===== src/rtl/ddr4_init_sequencer_pkg.sv =====
// Shared types and constants for the DDR4 power-up/initialization sequencer:
// FSM states, command-bus struct, mode-register opcodes and MRS issue order.
package ddr_package;

   typedef enum logic [3:0] {
      IDLE,
      RST_LOW,
      CKE_WAIT,
      XPR_WAIT,
      MRS,
      MRD_WAIT,
      MOD_WAIT,
      ZQCL,
      ZQ_WAIT,
      DONE
   } init_state_e;

   typedef struct packed {
      logic        cs_n;
      logic        act_n;
      logic        ras_n;
      logic        cas_n;
      logic        we_n;
      logic [1:0]  bg;
      logic [1:0]  ba;
      logic [13:0] addr;
   } ddr_cmd_t;

   localparam int MRS_COUNT = 7;

   // MR0 A1:A0 are replaced by the burst-length select latched at start.
   localparam logic [13:0] MR_INIT [0:6] = '{
      14'h0A50, 14'h0301, 14'h0028, 14'h0004, 14'h0800, 14'h0400, 14'h0817
   };

   localparam logic [2:0] MRS_ORDER [0:6] = '{
      3'd3, 3'd6, 3'd5, 3'd4, 3'd2, 3'd1, 3'd0
   };

   localparam ddr_cmd_t CMD_DES = '{
      cs_n: 1'b1, act_n: 1'b1, ras_n: 1'b1, cas_n: 1'b1, we_n: 1'b1,
      bg: 2'b00, ba: 2'b00, addr: 14'h0000
   };

   function automatic int max_of(input int a, input int b);
      return (a > b) ? a : b;
   endfunction

   function automatic ddr_cmd_t mrs_cmd(input logic [2:0] mr, input logic [13:0] opcode);
      ddr_cmd_t c;
      c       = CMD_DES;
      c.cs_n  = 1'b0;
      c.ras_n = 1'b0;
      c.cas_n = 1'b0;
      c.we_n  = 1'b0;
      c.bg    = {1'b0, mr[2]};
      c.ba    = mr[1:0];
      c.addr  = opcode;
      return c;
   endfunction

   // ZQ calibration: A10=1 selects the long (ZQCL) form, A10=0 the short (ZQCS).
   function automatic ddr_cmd_t zq_cmd(input logic long_cal);
      ddr_cmd_t c;
      c          = CMD_DES;
      c.cs_n     = 1'b0;
      c.we_n     = 1'b0;
      c.addr[10] = long_cal;
      return c;
   endfunction

endpackage


===== src/rtl/ddr4_wait_timer.sv =====
// Loadable down-counter shared by every wait state of the init sequencer.
// Saturates at zero; expired is high while the count is zero.
module ddr4_wait_timer #(
   parameter int WIDTH = 10
) (
   input  logic             clock_t,
   input  logic             reset,
   input  logic             load,
   input  logic [WIDTH-1:0] value,
   output logic             expired
);

   logic [WIDTH-1:0] count_reg, count_next;

   always_comb begin
      count_next = count_reg;
      if (load)
         count_next = value;
      else if (count_reg != '0)
         count_next = count_reg - WIDTH'(1);
   end

   always_ff @(posedge clock_t or posedge reset) begin
      if (reset)
         count_reg <= '0;
      else
         count_reg <= count_next;
   end

   assign expired = (count_reg == '0);

endmodule


===== src/rtl/ddr4_init_sequencer.sv =====
// DDR4 power-up sequencer: RESET_n, CKE, seven MRS writes and ZQCL, then config_done.
// Define PERIODIC_ZQCS_EN to add the zq_req/zq_gnt handshake and periodic ZQCS in DONE.
module ddr4_init_sequencer
   import ddr_package::*;
#(
   parameter int T_RESET_L = 16,
   parameter int T_CKE_L   = 20,
   parameter int T_XPR     = 24,
   parameter int T_MRD     = 8,
   parameter int T_MOD     = 24,
   parameter int T_ZQINIT  = 512
`ifdef PERIODIC_ZQCS_EN
   ,
   parameter int T_ZQCS_INT = 4096
`endif
) (
   input  logic        clock_t,
   input  logic        reset,
   input  logic        start,
   input  logic [1:0]  bl_sel,
   output logic        reset_n,
   output logic        cke,
   output logic        cs_n,
   output logic        act_n,
   output logic        ras_n,
   output logic        cas_n,
   output logic        we_n,
   output logic [1:0]  bg,
   output logic [1:0]  ba,
   output logic [13:0] addr,
   output logic        mrs_rdy,
   output logic        zqcl_rdy,
   output logic        config_done,
   output logic        busy
`ifdef PERIODIC_ZQCS_EN
   ,
   output logic        zq_req,
   input  logic        zq_gnt
`endif
);

   localparam int MAX_INIT = max_of(max_of(max_of(T_RESET_L, T_CKE_L), max_of(T_XPR, T_MRD)),
                                    max_of(T_MOD, T_ZQINIT));
`ifdef PERIODIC_ZQCS_EN
   localparam int MAX_T = max_of(MAX_INIT, T_ZQCS_INT);
`else
   localparam int MAX_T = MAX_INIT;
`endif
   localparam int TIMER_W = $clog2(MAX_T) + 1;

   // The start cycle itself is the first cycle of the reset-low window, hence N-2.
   localparam logic [TIMER_W-1:0] LD_RESET_L = TIMER_W'(T_RESET_L - 2);
   localparam logic [TIMER_W-1:0] LD_CKE_L   = TIMER_W'(T_CKE_L - 1);
   localparam logic [TIMER_W-1:0] LD_XPR     = TIMER_W'(T_XPR - 1);
   localparam logic [TIMER_W-1:0] LD_MRD     = TIMER_W'(T_MRD - 1);
   localparam logic [TIMER_W-1:0] LD_MOD     = TIMER_W'(T_MOD - 1);
   localparam logic [TIMER_W-1:0] LD_ZQINIT  = TIMER_W'(T_ZQINIT - 1);
`ifdef PERIODIC_ZQCS_EN
   localparam logic [TIMER_W-1:0] LD_ZQCS_INT = TIMER_W'(T_ZQCS_INT - 1);
`endif
   localparam logic [2:0] LAST_MRS = 3'(MRS_COUNT - 1);

   init_state_e        state_reg, state_next;
   logic [2:0]         mrs_idx_reg, mrs_idx_next;
   logic [1:0]         bl_reg, bl_next;
   logic               tmr_load;
   logic [TIMER_W-1:0] tmr_value;
   logic               tmr_expired;
   logic [2:0]         mr_num;
   logic [13:0]        mr_opcode;
   ddr_cmd_t           cmd;
`ifdef PERIODIC_ZQCS_EN
   logic               zq_req_reg, zq_req_next;
   logic               zqcs_reg, zqcs_next;
`endif

   ddr4_wait_timer #(
      .WIDTH(TIMER_W)
   ) u_wait_timer (
      .clock_t (clock_t),
      .reset   (reset),
      .load    (tmr_load),
      .value   (tmr_value),
      .expired (tmr_expired)
   );

   always_ff @(posedge clock_t or posedge reset) begin
      if (reset) begin
         state_reg   <= IDLE;
         mrs_idx_reg <= '0;
         bl_reg      <= '0;
`ifdef PERIODIC_ZQCS_EN
         zq_req_reg  <= 1'b0;
         zqcs_reg    <= 1'b0;
`endif
      end else begin
         state_reg   <= state_next;
         mrs_idx_reg <= mrs_idx_next;
         bl_reg      <= bl_next;
`ifdef PERIODIC_ZQCS_EN
         zq_req_reg  <= zq_req_next;
         zqcs_reg    <= zqcs_next;
`endif
      end
   end

   // Each timed segment loads the timer on entry so the count includes its origin cycle.
   always_comb begin
      state_next   = state_reg;
      mrs_idx_next = mrs_idx_reg;
      bl_next      = bl_reg;
      tmr_load     = 1'b0;
      tmr_value    = '0;
`ifdef PERIODIC_ZQCS_EN
      zq_req_next  = zq_req_reg;
      zqcs_next    = 1'b0;
`endif
      case (state_reg)
         IDLE: begin
            if (start) begin
               state_next = RST_LOW;
               bl_next    = bl_sel;
               tmr_load   = 1'b1;
               tmr_value  = LD_RESET_L;
            end
         end
         RST_LOW: begin
            if (tmr_expired) begin
               state_next = CKE_WAIT;
               tmr_load   = 1'b1;
               tmr_value  = LD_CKE_L;
            end
         end
         CKE_WAIT: begin
            if (tmr_expired) begin
               state_next = XPR_WAIT;
               tmr_load   = 1'b1;
               tmr_value  = LD_XPR;
            end
         end
         XPR_WAIT: begin
            if (tmr_expired) begin
               state_next = MRS;
               tmr_load   = 1'b1;
               tmr_value  = LD_MRD;
            end
         end
         MRS: begin
            if (mrs_idx_reg == LAST_MRS) begin
               state_next = MOD_WAIT;
            end else begin
               state_next   = MRD_WAIT;
               mrs_idx_next = mrs_idx_reg + 3'd1;
            end
         end
         MRD_WAIT: begin
            if (tmr_expired) begin
               state_next = MRS;
               tmr_load   = 1'b1;
               tmr_value  = (mrs_idx_reg == LAST_MRS) ? LD_MOD : LD_MRD;
            end
         end
         MOD_WAIT: begin
            if (tmr_expired) begin
               state_next = ZQCL;
               tmr_load   = 1'b1;
               tmr_value  = LD_ZQINIT;
            end
         end
         ZQCL: state_next = ZQ_WAIT;
         ZQ_WAIT: begin
            if (tmr_expired) begin
               state_next = DONE;
`ifdef PERIODIC_ZQCS_EN
               tmr_load   = 1'b1;
               tmr_value  = LD_ZQCS_INT;
`endif
            end
         end
         DONE: begin
`ifdef PERIODIC_ZQCS_EN
            if (zq_req_reg && zq_gnt) begin
               zq_req_next = 1'b0;
               zqcs_next   = 1'b1;
               tmr_load    = 1'b1;
               tmr_value   = LD_ZQCS_INT;
            end else if (tmr_expired) begin
               zq_req_next = 1'b1;
            end
`endif
         end
         default: state_next = IDLE;
      endcase
   end

   always_comb begin
      mr_num    = MRS_ORDER[mrs_idx_reg];
      mr_opcode = MR_INIT[mr_num];
      if (mr_num == 3'd0)
         mr_opcode[1:0] = bl_reg;
   end

   always_comb begin
      cmd         = CMD_DES;
      reset_n     = 1'b1;
      cke         = 1'b1;
      mrs_rdy     = 1'b0;
      zqcl_rdy    = 1'b0;
      config_done = 1'b0;
      busy        = 1'b1;
      case (state_reg)
         IDLE: begin
            reset_n = 1'b0;
            cke     = 1'b0;
            busy    = 1'b0;
         end
         RST_LOW: begin
            reset_n = 1'b0;
            cke     = 1'b0;
         end
         CKE_WAIT: cke = 1'b0;
         MRS: begin
            cmd     = mrs_cmd(mr_num, mr_opcode);
            mrs_rdy = 1'b1;
         end
         ZQCL: begin
            cmd      = zq_cmd(1'b1);
            zqcl_rdy = 1'b1;
         end
         DONE: begin
            config_done = 1'b1;
            busy        = 1'b0;
`ifdef PERIODIC_ZQCS_EN
            if (zqcs_reg)
               cmd = zq_cmd(1'b0);
`endif
         end
         default: ;
      endcase
   end

   assign cs_n  = cmd.cs_n;
   assign act_n = cmd.act_n;
   assign ras_n = cmd.ras_n;
   assign cas_n = cmd.cas_n;
   assign we_n  = cmd.we_n;
   assign bg    = cmd.bg;
   assign ba    = cmd.ba;
   assign addr  = cmd.addr;
`ifdef PERIODIC_ZQCS_EN
   assign zq_req = zq_req_reg;
`endif

endmodule


===== config.mk =====
export PLATFORM = ihp-sg13g2
export DESIGN_NAME = ddr4_init_sequencer
export DESIGN_NICKNAME = d
export VERILOG_FILES = /design/src/rtl/ddr4_init_sequencer_pkg.sv /design/src/rtl/ddr4_wait_timer.sv /design/src/rtl/ddr4_init_sequencer.sv
export SDC_FILE = /design/constraint.sdc
export NUM_CORES = 1
export LEC_CHECK = 0
export BUFFER_PORTS_ARGS = -buffer_cell sg13g2_buf_2
export CAP_MARGIN = 0
export CELL_PAD_IN_SITES_DETAIL_PLACEMENT = 0
export CELL_PAD_IN_SITES_GLOBAL_PLACEMENT = 1
export CORE_UTILIZATION = 41
export DETAILED_ROUTE_END_ITERATION = 7
export HOLD_SLACK_MARGIN = 0.08
export PLACE_DENSITY_LB_ADDON = 0.12
export SLEW_MARGIN = 20
export SYNTH_ARGS = -nofsm -noshare
export SYNTH_HDL_FRONTEND = slang
export SYNTH_SLANG_ARGS = --single-unit
export TNS_END_PERCENT = 5

===== constraint.sdc =====
create_clock -name clock_t -period 1.22 [get_ports clock_t]
set_input_delay 0.244 -clock clock_t [delete_from_list [all_inputs] [get_ports clock_t]]
set_output_delay 0.244 -clock clock_t [all_outputs]
set_load 0.02 [all_outputs]

======== Word-level counts from Yosys, hierarchy flattened ========
Memories as Yosys holds them, arrays and structs flattened.
Index checks and enable logic that the tools add are counted.
word-level totals
  output and inout bits ................... 29
  input bits .............................. 5
  memory bits (read-only) ................. 136
  latch bits .............................. 0
  logic and storage cells ................. 76
  memory bits (writable) .................. 0
  memories kept ........................... 2
  bits in registers ....................... 19
operators by class
  multiplexer cells ....................... 33
  $lt $le $gt $ge ......................... 2
  divide/modulo/power cells ............... 0
  bitwise logic cells ..................... 4
  multipliers ............................. 0
  equal/unequal tests ..................... 16
  shifts and indexed selects .............. 0
  add/sub/neg operators ................... 2
  reduce and logical (&&, ||, !) cells .... 13
memories
  name              depth  bits a word  rd ports  clocked after Yosys merged registers in  write ports  RTL line                    text
  (name not given)  8      14           1         0                                        0            ddr4_init_sequencer.sv:198  mr_opcode = MR_INIT[mr_num];
  (name not given)  8      3            1         0                                        0            ddr4_init_sequencer.sv:197  mr_num = MRS_ORDER[mrs_idx_reg];
operator list
  operator               number
  $pmux 9 s6             1
  $pmux 23 s2            1
  $pmux 4 s9             1
  $mux 14                2
  $mux 4                 7
  $mux 10                2
  $mux 5                 4
  $eq 4x3->1 const B     4
  $logic_not 10->1       1
  $ne 2x2->1 const B     5
  $reduce_bool 10->1     1
  $sub 10x1->10 const B  1
  $mux 3                 3
  $mux 9                 1
  $eq 4x2->1 const B     2
  $eq 4x4->1 const B     2
  $ge 4x4->1 const B     2
  $mux 1                 8
  $not 3->4              2
  $reduce_and 7->1       1
  $reduce_or 2->1        3
  $reduce_or 5->1        1
  $eq 4x1->1 const B     1
  $logic_not 4->1        1
  other kinds (10)       13

======== Longest topological paths before layout ========
Gate-level depths: netlist (run 1).
  word-level depth ........................ 10
  mapped depth ............................ 7

======== Modules after synthesis ========
Synthesis (run 1) repeated with hierarchy kept, for this count alone.
unflattened totals
  cell total of the unflattened synthesis .. 195
  area total of the unflattened synthesis .. 2,687.1 µm²
modules (own cells, without submodules)
  module               cells each  area each (µm²)  times used
  ddr4_init_sequencer  121         1,545.9          1
  ddr4_wait_timer      74          1,141.3          1

======== Worst setup path after synthesis (run 1) ========
Ideal clock, no wire load.
  path kind ............................... register to output
  start ................................... register state_reg[0]
  end ..................................... output port addr[5]
  path buffers ............................ 2
  stages on the path, launching flop included .. 8
  data required time ...................... 976 ps
  setup slack ............................. -347 ps
  arrival time ............................ 1,323 ps
  cells stage by stage .................... dfrbpq_1 > buf_2 > nor2_1 > nand2_2 > inv_1 > nand2_1 > nor3_1 > buf_1
on the way
  longest elaborated chain between the ends .. 2
RTL lines
  element                 RTL line                    text
  start, declared         ddr4_init_sequencer.sv:63   init_state_e state_reg, state_next;
  start signal, assigned  ddr4_init_sequencer.sv:97   state_reg <= state_next;
  $eq 4x3->1              ddr4_init_sequencer.sv:211  case (state_reg)
  $pmux 23 s2 *           ddr4_init_sequencer.sv:211
  end, declared           ddr4_init_sequencer.sv:30   output logic [13:0] addr,
Mark *: on every way between the ends. The rest lies on a longest branch, timed or not.

======== Final worst setup path (run 1) ========
  start ................................... register state_reg[2]
  end ..................................... output port addr[10]
Same word-level chain as after synthesis.

==> flow_summary_export.csv, run 1 <==
group,metric,value,unit
setup_path,path_class,"reg -> out",
hold_path,min-delay-path-class,"in -> reg",
synthesis,synth-seq-cells,19,
power,p_sw_share,13.5,%
layout,syn2layout_area_growth,20.3,%
synthesis,yosysWarnings,1,
power,power_frac_seq,72.5,%
synthesis,avgSynthCellArea,14.1,sq um
sta,slew_violations,0,
die,taps,0,
placement,numPortBuffers,28,
synthesis,netlist_instances,163,
global_routing,grt_max_degree,9,
layout,largest_reg_flops,10,
die,start_util,43.1,%
placement,place_hpwl,3540,um
sta,fmax,836,MHz
setup_path,end_kind,"output port",
setup_path,critical_path.endpoint,"addr[10]",
global_routing,antenna_found_initial,0,
setup_path,r2r_cells,5,
setup_path,reg2reg_slack,0.07,ns
clock_network,cts_buffer_depth,2,
die,coreArea,0.00534,sq mm
synthesis,synth_top_area_share,40.5,%
clock_network,h-tree-depth,2,
power,powerDensity,409,mW/mm^2
synthesis,yosys_most_used_dff,"dfrbpq_1",
setup_path,crit_fanout,4,
layout,drive_gt1_share,33.0,%
routing,drt_wl_total,4480,um
flow_run,cap_violations,0,
layout,nets,209,
power,pwr-share-clk,25.5,%
setup_path,cp.arrival,0.95,ns
sta,fin_skew,0.00454,ns
routing,drc,0,
power,p_switching,0.000153,W
synthesis,yosysMostFrequentCell,"dfrbpq_1",
setup_path,r2r_end,"state_reg[1]",
routing,antenna_left,0,
hold_path,worstHoldStart,"bl_sel[0]",
power,leakage,171,nW
power,pwr-share-comb,1.9,%
clock_network,ctsHoldBuffers,0,
routing,wl_per_cell,22.1,um
sta,grt_setup_unrepaired,"yes",
global_routing,grt_pass1_vias,1189,
layout,antenna-diode-count,0,
layout,fin_util,51.8,%
global_routing,grt_pass1_wl,7110,um
die,io-pin-count,34,
sta,maxSlewHeadroom,90.5,%
power,p_int,0.000979,W
die,die_x,110,um
synthesis,synth.yosys.seq_area_share,40.5,%
die,die_area,0.0121,sq mm
sta,hold_viol_final,0,
die,die_h,110,um
synthesis,yosysTopAreaCell,"dfrbpq_1",
global_routing,grt-ovfl-total,0,
setup_path,cp.required,0.98,ns
routing,via_per_inst,5.66,
global_routing,globalRouteTotalUtil,5.22,%
power,total_power,0.00113,W
sta,fanout_violations,0,
die,fp-row-count,19,
synthesis,synth_area_leaders,"dfrbpq_1 (40%), a21oi_1 (5.5%), o21ai_1 (5.1%), nand2_1 (4.7%), nor2_1 (4.7%)",
run_status,outcome,"finished, final reports clean",
sta,setup_viol_count_final,0,
setup_path,worst_setup_path_start_kind,"flop",
synthesis,synthTopCellsByCount,"dfrbpq_1 (19), nand2_1 (15), nor2_1 (15)",
synthesis,synth_cell_types,29,
clock_network,numCtsBuffers,5,
clock_network,insertion_delay,0.18,ns
clock_network,clk_pin_slew,0.04,ns
setup_path,critPathLaunch,"state_reg[2]",
routing,dr_total_vias,1148,
clock_network,cts_tree,"done",
clock_network,cts-root-buf,"buf_4",
power,ir_worst_vdd,0.00313,V
clock_network,cts.sinks,19,
routing,dr.pass1.iters,4,
synthesis,syn_area,0.00230,sq mm
layout,fillers,335,
sta,finalCritPeriodShare,98.0,%
sta,tightest_slew,0.237,ns
placement,gp_congestion,0.505,
sta,period_needed,1.20,ns
setup_path,r2r-start,"u_wait_timer.count_reg[1]",
routing,drtIter0Drc,82,
[worst max-delay path: stages, from the launching register on]
cell and delay, ns:
dfrbpq_2 0.19, nor2b_2 0.12, buf_2 0.10, and3_2 0.17
or2_1 0.09, buf_2 0.09
[layout make-up]
| type | count | area, sq um | area share [%] |
|---|---|---|---|
| Tie cell | 5 | 36.3 | 1.31 |
| Clock inverter | 1 | 5.44 | 0.197 |
| Timing Repair Buffer | 47 | 435 | 15.7 |
| Multi-Input combinational cell | 118 | 1220 | 44.3 |
| Sequential cell | 19 | 943 | 34.1 |
| Clock buffer | 5 | 72.6 | 2.62 |
| Inverter | 8 | 49.0 | 1.77 |
[repair_timing]
item                                   CTS  global route
setup buffers                            2             2
setup endpoints to repair               18            21
endpoints found under the hold margin    0             0
pin swaps                                2             1
resized for setup                       10            14
[cell families after synthesis]
| logic type | Yosys count | synth area share [%] |
|---|---|---|
| AND/OR/NAND/NOR | 75 | 30.0 |
| XOR/XNOR | 6 | 3.79 |
| AO/OA/AOI/OAI | 32 | 13.3 |
| flip-flops | 19 | 40.5 |
| buffers and inverters | 24 | 7.81 |
| multiplexers | 5 | 3.94 |
| other | 2 | 0.631 |
[layout by cell type, fill, tap and decap left out, types with 5 or more instances in the layout]
master,synthesis,layout
nand3_1,6,6
buf_4,0,7
dfrbpq_1,19,12
buf_2,2,35
nor3_1,8,5
nand2_1,15,13
buf_1,13,9
mux2_1,5,5
a21oi_1,14,13
o21ai_1,13,13
nand2b_1,7,7
inv_1,8,8
dfrbpq_2,0,7
nor2_1,15,12
[metal layers]
| metal | share of wire (%) | up-vias | global-route usage, % | routed length [um] |
|---|---|---|---|---|
| Metal5 | 0 | - | 0 | 0 |
| Metal4 | 0.98 | 0 | 0 | 44 |
| Metal3 | 43 | 8 | 8.08 | 1950 |
| Metal2 | 55 | 513 | 13.5 | 2490 |
| Metal1 | - | 627 | - | - |
[per-stage QoR]
stage | TNS, ns | instances | worst slack (ns) | hold slack [ns] | area [sq um]
global placement | 0 | 193 | 0.0909 | 0.308 | 2580
global route | -0.269 | 203 | -0.0519 | 0.241 | 2770
detailed placement | 0 | 193 | 0.0527 | 0.314 | 2580
CTS | -0.0146 | 201 | -0.0114 | 0.245 | 2700
finish | 0 | 203 | 0.0240 | 0.250 | 2770
floorplan | -0.00899 | 166 | -0.00899 | 0.285 | 2360
[power by group through the flow]
| stage | clock, W | combinational, W | sequential, W |
|---|---|---|---|
| global route | 0.000323 | 0.0000246 | 0.000820 |
| finish | 0.000289 | 0.0000219 | 0.000821 |
| detailed placement | 0 | 0.0000214 | 0.000828 |
| global placement | 0 | 0.0000213 | 0.000828 |
| floorplan | 0 | 0.0000150 | 0.000828 |
| CTS | 0.000301 | 0.0000214 | 0.000818 |
[how the worst min path moves through the flow]
stage	slack [ns]	end	cells after the start
finish	0.25	bl_reg[0]	2
CTS	0.25	bl_reg[0]	2
global route	0.24	bl_reg[0]	2
floorplan	0.29	u_wait_timer.count_reg[8]	2
global placement	0.31	u_wait_timer.count_reg[8]	2
detailed placement	0.31	bl_reg[0]	1
(Power assumes the default switching activity.)
==> run 2: changes to the inputs <==
Settings changed: CORE_UTILIZATION 41 to 40, SLEW_MARGIN 20 to not set.
==> run 2 against run 1 <==
Register-to-register slack barely moved. Final cell count rose by 1.5%. Highest routed layer unchanged. Worst setup slack got worse by 0.0020 ns. First-iteration DRC count fell by 33%.
==> flow_summary_export.csv, run 2 (same netlist as run 1, synthesis figures left out) <==
group,metric,value,unit
run_status,outcome,"finished, final reports clean",
clock_network,cts.sinks,19,
sta,fanout_violations,0,
routing,dr_total_vias,1203,
global_routing,antenna_found_initial,0,
clock_network,h-tree-depth,2,
layout,largest_reg_flops,10,
global_routing,grt-ovfl-total,0,
layout,seq_area,938,sq um
power,leakage,179,nW
global_routing,metal2_usage,13.9,%
power,ir_worst_vdd,0.00383,V
placement,place_hpwl,3560,um
sta,tightest_slew,0.247,ns
sta,fmax,835,MHz
routing,drc,0,
layout,drive_gt1_share,30.6,%
global_routing,grt_use_metal3,8.13,%
layout,nets,212,
die,die_h,111,um
layout,final_cell_count_no_fill,206,
sta,hold_viol_final,0,
layout,antenna-diode-count,0,
layout,postLayoutCellArea,0.00280,sq mm
routing,antenna_left,0,
sta,setup_viol_count_final,0,
clock_network,insertion_delay,0.19,ns
routing,via_per_inst,5.84,
hold_path,min-delay-path-class,"in -> reg",
clock_network,cts-root-buf,"buf_4",
layout,multiInputGateArea,0.00122,sq mm
global_routing,grt_pass1_vias,1184,
routing,dr.pass1.iters,4,
die,taps,0,
sta,maxSlewHeadroom,90.2,%
placement,gp_congestion,0.506,
die,fp-row-count,19,
clock_network,clk_pin_slew,0.04,ns
setup_path,path_class,"reg -> out",
flow_run,cap_violations,0,
sta,fin_skew,0.00414,ns
global_routing,globalRouteTotalUtil,5.32,%
hold_path,worstHoldStart,"bl_sel[0]",
global_routing,use_metal4,0,%
placement,dp_cells,196,
power,powerDensity,404,mW/mm^2
sta,grt_setup_unrepaired,"yes",
layout,final_cell_mix,"buf_2 (34), dfrbpq_1 (15), nor2_1 (14)",
setup_path,cp.arrival,0.95,ns
global_routing,grt_max_degree,9,
placement,numPortBuffers,28,
setup_path,end_kind,"output port",
sta,slew_violations,0,
setup_path,cp.required,0.98,ns
routing,drt_wl_total,4580,um
clock_network,cts_tree,"done",
setup_path,crit_fanout,7,
placement,pre_cts_ws,0.0878,ns
setup_path,r2r-start,"u_wait_timer.count_reg[1]",
clock_network,cts_buffer_depth,2,
global_routing,busiest_layer,"Metal2",
routing,drtIter0Drc,55,
die,io-pin-count,34,
die,coreArea,0.00541,sq mm
global_routing,grt_pass1_wl,7250,um
die,start_util,42.5,%
sta,setup_ws,0.0221,ns
die,die_x,111,um
placement,placed_area,0.00261,sq mm
layout,fillers,319,
routing,wl_per_cell,22.2,um
setup_path,worst_setup_path_start_kind,"flop",
layout,syn2layout_area_growth,21.6,%
sta,finalCritPeriodShare,98.2,%
setup_path,critPathLaunch,"state_reg[2]",
layout,mostFrequentLayoutCell,"buf_2",
clock_network,numCtsBuffers,5,
die,die_area,0.0123,sq mm
sta,period_needed,1.20,ns
==> run 2: cell type report <==
class                      instances  area share, %
multi-input combinational        118           43.8
inverter                           8           1.75
clock buffer                       5           2.59
timing repair buffer              50           16.9
tie                                5           1.30
clock inverter                     1          0.195
sequential                        19           33.5
==> run 2: metrics by stage <==
stage                     total power, W  TNS [ns]  hold slack (ns)  utilization [%]
final                            0.00113         0            0.248             51.7
after floorplan                 0.000843  -0.00899            0.285                -
after detailed placement        0.000849         0            0.307             48.2
after CTS                        0.00114         0            0.240             50.5
after global routing             0.00117    -0.298            0.231             51.7
after global placement          0.000849         0            0.305             48.2
==> run 2: path summary, 6_finish.rpt <==
| check | end | slack [ns] | cells after the start |
|---|---|---|---|
| max reg2reg | state_reg[0] | 0.07 | 6 |
| max | ba[1] | 0.02 | 6 |
| min in group asynchronous | u_wait_timer.count_reg[1] | 0.34 | 2 |
| max in group asynchronous | state_reg[0] | 0.67 | 3 |
| min reg2reg | u_wait_timer.count_reg[9] | 0.32 | 1 |
| min | bl_reg[0] | 0.25 | 2 |
==> run 2: critical path: stages, from the launching register on <==
cell and delay [ns]:
dfrbpq_2 0.19, nor2b_2 0.12, nand2_2 0.12, inv_4 0.05
buf_4 0.10, and2_1 0.10, buf_8 0.08
==> run 2: per-layer routing <==
layer / part of all wire, % / vias to the layer above / wire (um)
Metal1: - / 641 / -
Metal2: 55 / 542 / 2520
Metal3: 44 / 20 / 2000
Metal4: 1.4 / 0 / 62
Metal5: 0 / - / 0
==> run 2: where the power goes <==
| part | internal (W) | switching, W |
|---|---|---|
| logic | 0.00000502 | 0.0000167 |
| registers | 0.000819 | 0 |
| clock network | 0.000153 | 0.000136 |
| total | 0.000977 | 0.000152 |
==> run 2: timing repair <==
item / 4_1_cts / 5_1_grt
hold buffers: 0 / 0
resized for setup: 7 / 13
setup buffers: 3 / 1
pin swaps: 2 / 1
hold endpoints to repair: 0 / 0
endpoints found under the setup margin: 17 / 21
==> run 3: changes to the inputs <==
Settings changed: BUFFER_PORTS_ARGS -buffer_cell sg13g2_buf_2 to -buffer_cell sg13g2_buf_4, SYNTH_HIERARCHICAL set to 1.
==> run 3 against run 2 <==
The run now ends with setup timing unresolved. Critical endpoint is now addr[3]. Largest power group is now combinational cells. Clock skew barely moved. Power increased to 2.5 times the previous value. Utilization rose by 0.83 points. Highest routed layer unchanged.
==> flow_summary_export.csv, run 3 <==
group,metric,value,unit
layout,syn2layout_area_growth,26.6,%
setup_path,cp.required,0.98,ns
synthesis,yosysWarnings,4,
layout,drive_gt1_share,25.2,%
layout,final_cell_mix,"buf_1 (41), buf_4 (36), nand2_1 (20)",
clock_network,cts-root-buf,"buf_4",
clock_network,cts_buffer_depth,2,
routing,via_per_inst,5.55,
setup_path,r2r_end,"u_wait_timer/count_reg[8]",
sta,slew_violations,0,
sta,maxSlewHeadroom,89.7,%
clock_network,clk_pin_slew,0.04,ns
routing,routed.top_layer,"Metal4",
setup_path,path_class,"reg -> out",
global_routing,grt_pass1_vias,1454,
power,pwr-share-comb,44.7,%
setup_path,end_kind,"output port",
run_status,violations,"setup timing",
setup_path,crit_fanout,3,
power,leakage,206,nW
synthesis,synth_cell_types,36,
setup_path,r2r_cells,8,
layout,mostFrequentLayoutCell,"buf_1",
sta,setup_ws,-0.0723,ns
global_routing,globalRouteTotalUtil,5.64,%
global_routing,grt_pass1_wl,8770,um
run_status,outcome,"complete, but fails checks",
routing,antenna_left,0,
routing,drtIter0Drc,45,
routing,metal3_length,1960,um
routing,wl_metal4,101,um
die,taps,0,
power,power_frac_seq,44.5,%
synthesis,synthTopCellsByCount,"nand2_1 (20), dfrbpq_1 (19), nor2_1 (17)",
setup_path,crit_top_cell,"nor3_2",
routing,wl_per_cell,19.8,um
synthesis,synth-seq-cells,19,
layout,postLayoutCellArea,0.00340,sq mm
setup_path,cpPeakStageDelay,0.19,ns
power,p_int,0.00195,W
global_routing,grt_max_degree,9,
clock_network,h-tree-depth,2,
setup_path,reg2reg_slack,-0.04,ns
hold_path,worstHoldStart,"bl_sel[0]",
flow_run,cap_violations,0,
die,coreArea,0.00648,sq mm
setup_path,r2r-start,"u_wait_timer/count_reg[3]",
placement,numPortBuffers,28,
hold_path,holdPathEnd,"bl_reg[0]",
sta,hold_viol_final,0,
sta,fmax,774,MHz
setup_path,slowest_stage,"dfrbpq_2",
power,p_switching,0.000909,W
die,fp-row-count,21,
sta,worst_hold_slack,0.243,ns
synthesis,syn_area,0.00269,sq mm
clock_network,cts.sinks,19,
layout,antenna-diode-count,0,
layout,fin_util,52.5,%
sta,grt_setup_unrepaired,"yes",
sta,fanout_violations,0,
sta,period_needed,1.29,ns
routing,dr.pass1.iters,4,
sta,tightest_slew,0.258,ns
die,die_x,117,um
power,pwr-share-clk,10.8,%
synthesis,synth.yosys.seq_area_share,34.6,%
synthesis,avgSynthCellArea,13.8,sq um
hold_path,min_path_cells,2,
power,ir_worst_vdd,0.00749,V
power,p_sw_share,31.8,%
layout,nets,267,
synthesis,synth_area_leaders,"dfrbpq_1 (35%), nand2_1 (5.4%), nor2_1 (4.6%), nand3_1 (4.4%), o21ai_1 (4.4%)",
clock_network,ctsHoldBuffers,0,
sta,fin_skew,0.00404,ns
clock_network,insertion_delay,0.19,ns
setup_path,worst_setup_path_start_kind,"flop",
global_routing,antenna_found_initial,0,
die,io-pin-count,34,
layout,largest_reg_flops,10,
die,die_area,0.0137,sq mm
synthesis,yosysMostFrequentCell,"nand2_1",
clock_network,cts_tree,"done",
synthesis,netlist_instances,195,
placement,placed_area,0.00327,sq mm
sta,finalCritPeriodShare,106,%
routing,dr_total_vias,1453,
placement,pre_cts_ws,-0.0561,ns
synthesis,synth_top_area_share,34.6,%
routing,drt_wl_total,5200,um
global_routing,grt-ovfl-total,0,
setup_path,cp.arrival,1.05,ns
placement,place_hpwl,4300,um
clock_network,numCtsBuffers,5,
sta,setup_viol_count_final,19,
power,powerDensity,840,mW/mm^2
die,die_h,117,um
die,start_util,41.5,%
hold_path,min-delay-path-class,"in -> reg",
placement,gp_congestion,0.517,
synthesis,yosysTopAreaCell,"dfrbpq_1",
setup_path,path_cells,"nand2b_2, nor3_2, buf_2, nand2_2, nor3_2, buf_4",
routing,wl_metal2,3130,um
synthesis,yosys_most_used_dff,"dfrbpq_1",
routing,drc,0,
==> run 3: cell types whose count changed after synthesis, sizes merged, moves of 3 or more <==
cell | before | now
xnor2 | 2 | 6
or4 | 0 | 3
nor3 | 8 | 11
nor2b | 4 | 10
nand2 | 17 | 22
or2 | 3 | 7
xor2 | 4 | 0
inv | 8 | 12
nand3 | 6 | 13
buf | 16 | 19
nand4 | 0 | 3
and3 | 5 | 1
==> run 3: worst max-delay path by stage <==
stage / from / endpoint / slack, ns / cells after the start
final: state_reg[0] / addr[3] / -0.07 / 6
after global routing: state_reg[0] / addr[3] / -0.18 / 6
after CTS: state_reg[0] / addr[3] / -0.11 / 6
after detailed placement: u_wait_timer/count_reg[3] / u_wait_timer/count_reg[8] / -0.06 / 8
after global placement: u_wait_timer/count_reg[3] / u_wait_timer/count_reg[8] / -0.004 / 8
after floorplan: u_wait_timer/count_reg[3] / u_wait_timer/count_reg[3] / -0.15 / 9
==> run 3: area by class of cell <==
class / instances / area [sq um]
fill: 411 / 3080
sequential: 19 / 940
multi-input combinational: 143 / 1490
inverter: 12 / 67.1
clock inverter: 1 / 5.44
clock buffer: 6 / 79.8
tie: 6 / 43.5
timing repair buffer: 75 / 777
==> run 3: stage by stage <==
step	setup TNS, ns	power (W)	instances
6_report	-0.510	0.00286	262
3_3_place_gp	-0.00423	0.00251	254
2_1_floorplan	-1.12	0.00227	199
4_1_cts	-1.23	0.00286	262
5_1_grt	-3.73	0.00307	262
3_5_place_dp	-0.168	0.00252	254
==> run 3: cells by family after synthesis <==
group                     count (synthesis)  synth area share (%)
AOI/OAI and AO/OA                        29                  10.7
buffers and inverters                    31                  10.4
other                                     2                 0.540
xor gates and xnor gates                  6                  3.24
and+or+nand+nor                         105                  38.5
muxes                                     3                  2.03
DFF                                      19                  34.6
==> run 3: power by group through the flow <==
| stage | clock, W | combinational, W | sequential (W) |
|---|---|---|---|
| after floorplan | 0 | 0.000955 | 0.00132 |
| after global placement | 0 | 0.00123 | 0.00127 |
| after detailed placement | 0 | 0.00125 | 0.00128 |
| after CTS | 0.000320 | 0.00127 | 0.00127 |
| after global routing | 0.000354 | 0.00141 | 0.00130 |
| final | 0.000308 | 0.00128 | 0.00127 |
==> run 3: repair_timing <==
action,CTS,global route
resized for setup,7,3
endpoints found under the setup margin,27,36
pin swaps,2,3
setup buffers,1,0
==> run 3: metal layers <==
metal	GRT usage, %	up-vias
Metal5	0	-
Metal4	0	0
Metal3	7.64	19
Metal2	16.0	640
Metal1	-	794
==> run 3: worst max-delay path, delay by kind of cell, from the launching register on <==
family | cells | cell delay [ns]
and+or+nand+nor | 4 | 0.42
buffers and inverters | 2 | 0.26
DFF | 1 | 0.19
